<file path="config.mk">
export PLATFORM = asap7
export DESIGN_NAME = cordic_axi4s_arbiter
export DESIGN_NICKNAME = d
export VERILOG_FILES = /design/src/rtl/cordic_axi4s_arbiter.sv
export SDC_FILE = /design/constraint.sdc
export NUM_CORES = 1
export LEC_CHECK = 0
export BUFFER_PORTS_ARGS = -buffer_cell BUFx2_ASAP7_75t_R
export CORE_MARGIN = 1
export CORE_UTILIZATION = 52
export CORNER = TC
export DETAILED_ROUTE_END_ITERATION = 8
export PLACE_DENSITY = 0.95
export SYNTH_ARGS = -nofsm -noshare
export SYNTH_HDL_FRONTEND = slang
export SYNTH_SLANG_ARGS = --single-unit
</file>
<file path="constraint.sdc">
# times in ps, capacitances in fF
create_clock -name clk -period 760 [get_ports clk]
set_input_delay 152 -clock clk [delete_from_list [all_inputs] [get_ports clk]]
set_output_delay 152 -clock clk [all_outputs]
set_load 0.5 [all_outputs]
</file>
<file path="src/rtl/cordic_axi4s_arbiter.sv">
// Round-robin sharing of one CORDIC AXI4-S pipeline between several requesters.
// Includes credit-based issue throttling and result routing by the requester index carried in tid.
`timescale 1ns/1ps
module cordic_axi4s_arbiter #(
  parameter int NR_OF_REQUESTERS_P = 4,
  parameter int AXI_DATA_WIDTH_P   = 16,
  parameter int AXI_ID_WIDTH_P     = 4,
  parameter int MAX_OUTSTANDING_P  = 16,
  localparam int SEL_WIDTH_C = $clog2(NR_OF_REQUESTERS_P),
  localparam int CNT_WIDTH_C = $clog2(MAX_OUTSTANDING_P + 1),
  localparam int TID_WIDTH_C = AXI_ID_WIDTH_P + SEL_WIDTH_C
) (
  input  logic                                               clk,
  input  logic                                               rst,
  input  logic [NR_OF_REQUESTERS_P-1:0]                      ing_tvalid,
  output logic [NR_OF_REQUESTERS_P-1:0]                      ing_tready,
  input  logic [NR_OF_REQUESTERS_P-1:0][AXI_DATA_WIDTH_P-1:0] ing_tdata,
  input  logic [NR_OF_REQUESTERS_P-1:0][AXI_ID_WIDTH_P-1:0]   ing_tid,
  input  logic [NR_OF_REQUESTERS_P-1:0]                      ing_tuser,
  output logic                                               cor_tvalid,
  output logic [AXI_DATA_WIDTH_P-1:0]                        cor_tdata,
  output logic [TID_WIDTH_C-1:0]                             cor_tid,
  output logic                                               cor_tuser,
  input  logic                                               cor_egr_tvalid,
  input  logic [AXI_DATA_WIDTH_P-1:0]                        cor_egr_tdata,
  input  logic [TID_WIDTH_C-1:0]                             cor_egr_tid,
  output logic [NR_OF_REQUESTERS_P-1:0]                      egr_tvalid,
  output logic [AXI_DATA_WIDTH_P-1:0]                        egr_tdata,
  output logic [AXI_ID_WIDTH_P-1:0]                          egr_tid,
  output logic [CNT_WIDTH_C-1:0]                             outstanding,
  output logic                                               busy,
  output logic                                               route_err
);

  localparam logic [SEL_WIDTH_C:0]          NR_C      = (SEL_WIDTH_C+1)'(NR_OF_REQUESTERS_P);
  localparam logic [SEL_WIDTH_C:0]          SEL_ONE_C = (SEL_WIDTH_C+1)'(1);
  localparam logic [CNT_WIDTH_C:0]          MAX_C     = (CNT_WIDTH_C+1)'(MAX_OUTSTANDING_P);
  localparam logic [CNT_WIDTH_C-1:0]        CNT_ONE_C = CNT_WIDTH_C'(1);
  localparam logic [NR_OF_REQUESTERS_P-1:0] ONE_C     = NR_OF_REQUESTERS_P'(1);

  logic [SEL_WIDTH_C-1:0]        rr_ptr_q, rr_ptr_d;
  logic                          cor_tvalid_q, cor_tvalid_d;
  logic [AXI_DATA_WIDTH_P-1:0]   cor_tdata_q, cor_tdata_d;
  logic [TID_WIDTH_C-1:0]        cor_tid_q, cor_tid_d;
  logic                          cor_tuser_q, cor_tuser_d;
  logic [NR_OF_REQUESTERS_P-1:0] egr_tvalid_q, egr_tvalid_d;
  logic [AXI_DATA_WIDTH_P-1:0]   egr_tdata_q, egr_tdata_d;
  logic [AXI_ID_WIDTH_P-1:0]     egr_tid_q, egr_tid_d;
  logic [CNT_WIDTH_C-1:0]        outstanding_q, outstanding_d;
  logic                          route_err_q, route_err_d;

  logic                          credit_ok_s, gnt_found_s, xfer_s, sel_ok_s, underflow_s;
  logic [SEL_WIDTH_C-1:0]        gnt_idx_s, egr_sel_s;
  logic [SEL_WIDTH_C:0]          idx_s, nxt_s;

  assign credit_ok_s = ({1'b0, outstanding_q} + {{CNT_WIDTH_C{1'b0}}, cor_tvalid_q}) < MAX_C;

  // First valid requester at or after rr_ptr_q, wrapping modulo the requester count.
  always_comb begin
    gnt_found_s = 1'b0;
    gnt_idx_s   = '0;
    idx_s       = '0;
    for (int k = 0; k < NR_OF_REQUESTERS_P; k++) begin
      idx_s = {1'b0, rr_ptr_q} + k[SEL_WIDTH_C:0];
      idx_s = (idx_s >= NR_C) ? (idx_s - NR_C) : idx_s;
      if (!gnt_found_s && ing_tvalid[idx_s[SEL_WIDTH_C-1:0]]) begin
        gnt_found_s = 1'b1;
        gnt_idx_s   = idx_s[SEL_WIDTH_C-1:0];
      end else begin
        gnt_found_s = gnt_found_s;
      end
    end
  end

  assign xfer_s     = gnt_found_s & credit_ok_s;
  assign ing_tready = (xfer_s & ~rst) ? (ONE_C << gnt_idx_s) : '0;
  assign nxt_s      = {1'b0, gnt_idx_s} + SEL_ONE_C;

  // Issue stage: capture the granted request and advance the pointer past it.
  always_comb begin
    cor_tvalid_d = xfer_s;
    cor_tdata_d  = '0;
    cor_tid_d    = '0;
    cor_tuser_d  = 1'b0;
    rr_ptr_d     = rr_ptr_q;
    if (xfer_s) begin
      cor_tdata_d = ing_tdata[gnt_idx_s];
      cor_tid_d   = {gnt_idx_s, ing_tid[gnt_idx_s]};
      cor_tuser_d = ing_tuser[gnt_idx_s];
      rr_ptr_d    = (nxt_s >= NR_C) ? '0 : nxt_s[SEL_WIDTH_C-1:0];
    end else begin
      rr_ptr_d = rr_ptr_q;
    end
  end

  assign egr_sel_s = cor_egr_tid[TID_WIDTH_C-1:AXI_ID_WIDTH_P];

  // Only a non-power-of-two requester count can yield an out-of-range index.
  generate
    if ((1 << SEL_WIDTH_C) == NR_OF_REQUESTERS_P) begin : g_sel_full
      assign sel_ok_s = 1'b1;
    end else begin : g_sel_part
      assign sel_ok_s = ({1'b0, egr_sel_s} < NR_C);
    end
  endgenerate

  // Egress stage: route the returning result to its owner by index.
  always_comb begin
    egr_tvalid_d = '0;
    egr_tdata_d  = '0;
    egr_tid_d    = '0;
    if (cor_egr_tvalid) begin
      egr_tvalid_d = sel_ok_s ? (ONE_C << egr_sel_s) : '0;
      egr_tdata_d  = cor_egr_tdata;
      egr_tid_d    = cor_egr_tid[AXI_ID_WIDTH_P-1:0];
    end else begin
      egr_tvalid_d = '0;
    end
  end

  assign underflow_s = cor_egr_tvalid & ~cor_tvalid_q & (outstanding_q == '0);
  assign route_err_d = route_err_q | underflow_s | (cor_egr_tvalid & ~sel_ok_s);

  // In-flight accounting: issue counts up, return counts down, clamped at both ends.
  always_comb begin
    outstanding_d = outstanding_q;
    case ({cor_tvalid_q, cor_egr_tvalid})
      2'b10: outstanding_d = ({1'b0, outstanding_q} < MAX_C) ? (outstanding_q + CNT_ONE_C) : outstanding_q;
      2'b01: outstanding_d = (outstanding_q != '0) ? (outstanding_q - CNT_ONE_C) : outstanding_q;
      default: outstanding_d = outstanding_q;
    endcase
  end

  // State registers.
  always_ff @(posedge clk or posedge rst) begin
    if (rst) begin
      rr_ptr_q      <= '0;
      cor_tvalid_q  <= 1'b0;
      cor_tdata_q   <= '0;
      cor_tid_q     <= '0;
      cor_tuser_q   <= 1'b0;
      egr_tvalid_q  <= '0;
      egr_tdata_q   <= '0;
      egr_tid_q     <= '0;
      outstanding_q <= '0;
      route_err_q   <= 1'b0;
    end else begin
      rr_ptr_q      <= rr_ptr_d;
      cor_tvalid_q  <= cor_tvalid_d;
      cor_tdata_q   <= cor_tdata_d;
      cor_tid_q     <= cor_tid_d;
      cor_tuser_q   <= cor_tuser_d;
      egr_tvalid_q  <= egr_tvalid_d;
      egr_tdata_q   <= egr_tdata_d;
      egr_tid_q     <= egr_tid_d;
      outstanding_q <= outstanding_d;
      route_err_q   <= route_err_d;
    end
  end

  assign cor_tvalid  = cor_tvalid_q;
  assign cor_tdata   = cor_tdata_q;
  assign cor_tid     = cor_tid_q;
  assign cor_tuser   = cor_tuser_q;
  assign egr_tvalid  = egr_tvalid_q;
  assign egr_tdata   = egr_tdata_q;
  assign egr_tid     = egr_tid_q;
  assign outstanding = outstanding_q;
  assign route_err   = route_err_q;
  assign busy        = (outstanding_q != '0) | cor_tvalid_q;

endmodule

</file>
==> summary.txt <==
Outcome
  – Outcome: finished clean

Placement
  – DP Area: between 60 and 70 um2
  – Routability cong.: 0.568
  – Port Buffer Count: 171
  – Post-DP HPWL: 872 um
  – Placed cell count: a little under 600

Route
  – DRT M2 WL: 292 um
  – Antenna viol nets, final: 0
  – Wire length per cell: approximately 1.8 um
  – Total Routed Length: approximately 1100 um
  – M3 wire length: approximately 520 um
  – Via Count: around 3800
  – WL M4: 181 um
  – Post-DR vias/cell: 6.27
  – Drc violations: 0
  – Drt initial violations: ~130
  – DRT Pass-1 Iters: 4

Setup path
  – Worst EP required: between 600 and 700 ps
  – Worst path bufs/invs: 3
  – Worst path top cell family by delay: simple AND/OR/NAND/NOR gates
  – Cell chain of the critical path: BUFx2, OR2x2, OR3x1, NAND3x2, INVx5, AND2x2, AND3x1, BUFx2
  – CP Launch Type: input port
  – Crit path capture type: output port
  – Critical Path Most Common Cell: BUFx2
  – Critical Path AT: about 390 ps
  – Kind of critical path: input port to output port
  – CP max FO: 45
  – CP max stage delay: 59 ps
  – CP max-delay cell: OR2x2

Hold path
  – Tightest Hold Check Type: register to register

STA
  – Fin Clk Skew: ~7.2 ps
  – Slew margin rel.: around 47%
  – Post-route minimum period: around 540 ps
  – RSZ-0062 raised after global routing: no
  – Slew @ Worst Pin: roughly 170 ps
  – Setup violators final: 0
  – Setup tns final: 0 ps
  – Final worst-path cycle share: between 70 and 80%
  – FMAX: about 1.8 GHz
  – Fin. max-slew vios: 0
  – Final Hold Vio Count: 0

Floorplanning
  – Die width: around 11 um
  – # rows: 34
  – Ports: about 170
  – Die Y: about 11 um
  – Core Area: ~86 um2
  – Starting Density: a little over half
  – Die footprint: between 100 and 150 um2

Layout
  – Finished Layout Cells: 603
  – Share of cells above drive strength 1: a little over half
  – Reg area: about 21 um2
  – Fin area: approximately 61 um2
  – Area grow syn2layout: 33.6%
  – FILL cells: 451
  – Final net count: 649
  – ANT cells: 0
  – Area occupied by multi-input gates: 19.2 um2

Synth
  – Yosys cell types: 30
  – Mapped Area: 45.7 um2
  – Most numerous cell in the Yosys netlist: INVx1
  – Top-area cell type share of the netlist area: 46.4%
  – Synth async-reset ratio: 100%
  – Most frequent cells after synthesis: INVx1, DFFASRHQNx1, AO21x1
  – Syn Area/Cell: around 0.14 um2
  – Seq/Total Area, Yosys: between 40 and 50%
  – Primary flip-flop cell chosen by synthesis mapping: DFFASRHQNx1
  – Largest cells by area after synthesis: DFFASRHQNx1, OA211x2, AO21x1
  – Synth warn: 1
  – Post-synth top area cell: DFFASRHQNx1
  – Synthesized flop and latch total: 56
  – Mapped Cells: between 300 and 400

GRT
  – Largest net degree at the start of global routing: 57
  – First-pass GRT wire length: around 1600 um
  – Vias in the first global route: between 3000 and 4000
  – Total grt overflow: 0
  – Total Routing Usage GR: 9.90%

Pwr
  – Pwr per Cell Area: 5860 mW/mm2
  – Sequential Power Share: between 30% and 40%
  – Peak VDD IR: between 2 and 2.5 mV
  – P_sw: roughly 0.13 mW
  – Clock share of power: between 10% and 20%
  – Leakage: 42.1 nW
  – Internal power: 0.223 mW
  – Sw Ratio: a little under two fifths
  – Gate power share: a little under three fifths

CTS
  – H-tree lvl count: 2
  – Root Driver: BUFx2
  – Bufs on Longest Clock Path: 2
  – Num Clock Sinks: 56
  – Clock Pin Slew Worst Setup and Hold Paths: about 49 ps
  – Hold-fix buffers, CTS: 0
  – CTS-repair resized insts: 0
  – Worst-Skew Late Latency: 59 ps
  – Number of post-CTS setup repair buffers: 0
  – CTS buffer count: 5
  – CTS tree: built

Job
  – Number of max-cap violations: 0
==> cell usage in the layout (no fill, tap or decap), types with 9 or more instances in the layout <==
master,instances
AND2x2,24
DFFASRHQNx1,56
TIEHIx1,56
AND3x1,9
AO22x2,20
BUFx2,177
INVx1,63
AO21x1,46
OA211x2,44
==> worst register-to-register path, stage delays in order, from the launching register on <==
cell,delay [ps]
DFFASRHQNx1,81
INVx1,20
OA211x2,86
OAI21x1,39
BUFx3,58
AO21x1,48
AO22x2,24
==> flip-flops by register name, indices dropped and copies added (netlist names) <==
signal / flops
cor_tvalid: 1
egr_tdata: 16
egr_tid: 4
cor_tid: 6
rr_ptr_q: 2
egr_tvalid: 4
cor_tuser: 1
cor_tdata: 16
route_err: 1
outstanding: 5
==> logic make-up after synthesis <==
| kind of cell | count (synthesis) | share of synthesized area [%] |
|---|---|---|
| DFF | 56 | 46.4 |
| AOI/OAI and AO/OA | 121 | 29.2 |
| buffers and inverters | 91 | 11.5 |
| xor gates and xnor gates | 5 | 1.75 |
| other | 1 | 0.0956 |
| adders and majority gates | 2 | 0.893 |
| and+or+nand+nor | 48 | 10.1 |
==> metal layers <==
metal / GRT usage [%] / up-vias / part of all wire (%)
M4: 4.89 / 90 / 17
M1: - / 1447 / -
M5: 3.28 / 0 / 6.4
M3: 20.8 / 316 / 49
M7: 0 / - / 0
M6: 0 / 0 / 0
M2: 19.5 / 1928 / 28
==> power groups by stage <==
stage               combinational (mW)  sequential (mW)  clock (mW)
floorplan                        0.164            0.122           0
CTS                              0.200            0.122      0.0374
global placement                 0.196            0.124           0
detailed placement               0.200            0.125           0
global route                     0.210            0.123      0.0393
finish                           0.200            0.122      0.0367
==> layout make-up <==
cell class	instances	area share, %
flip-flops and latches	56	34.7
multi-input cells	176	31.4
repair buffers	174	20.8
inverters	65	4.77
tie cells	56	4.01
well taps	68	3.24
clock buffers	6	0.716
clock inverters	2	0.310
==> metrics by stage <==
step                      setup slack (ps)  util (%)  total power [mW]  hold WS, ps
after global placement                 223      70.5             0.320         67.4
final                                  217      71.3             0.358         66.4
after floorplan                        210         -             0.286         66.4
after CTS                              215      71.3             0.360         66.5
after detailed placement               216      70.5             0.325         68.7
after global routing                   206      71.3             0.373         70.3
==> final timing paths <==
| check | from | end | slack, ps | cells after the start |
|---|---|---|---|---|
| max in group asynchronous | rst | egr_tvalid[3] | 577 | 3 |
| setup / recovery | ing_tvalid[1] | ing_tready[2] | 217 | 8 |
| min in group asynchronous | rst | outstanding[4] | 136 | 3 |
| hold / removal | route_err | route_err | 66 | 2 |
| hold reg to reg | route_err | route_err | 66 | 2 |
| setup reg to reg | rr_ptr_q[1] | cor_tdata[0] | 390 | 6 |
(Power assumes the default switching activity.)
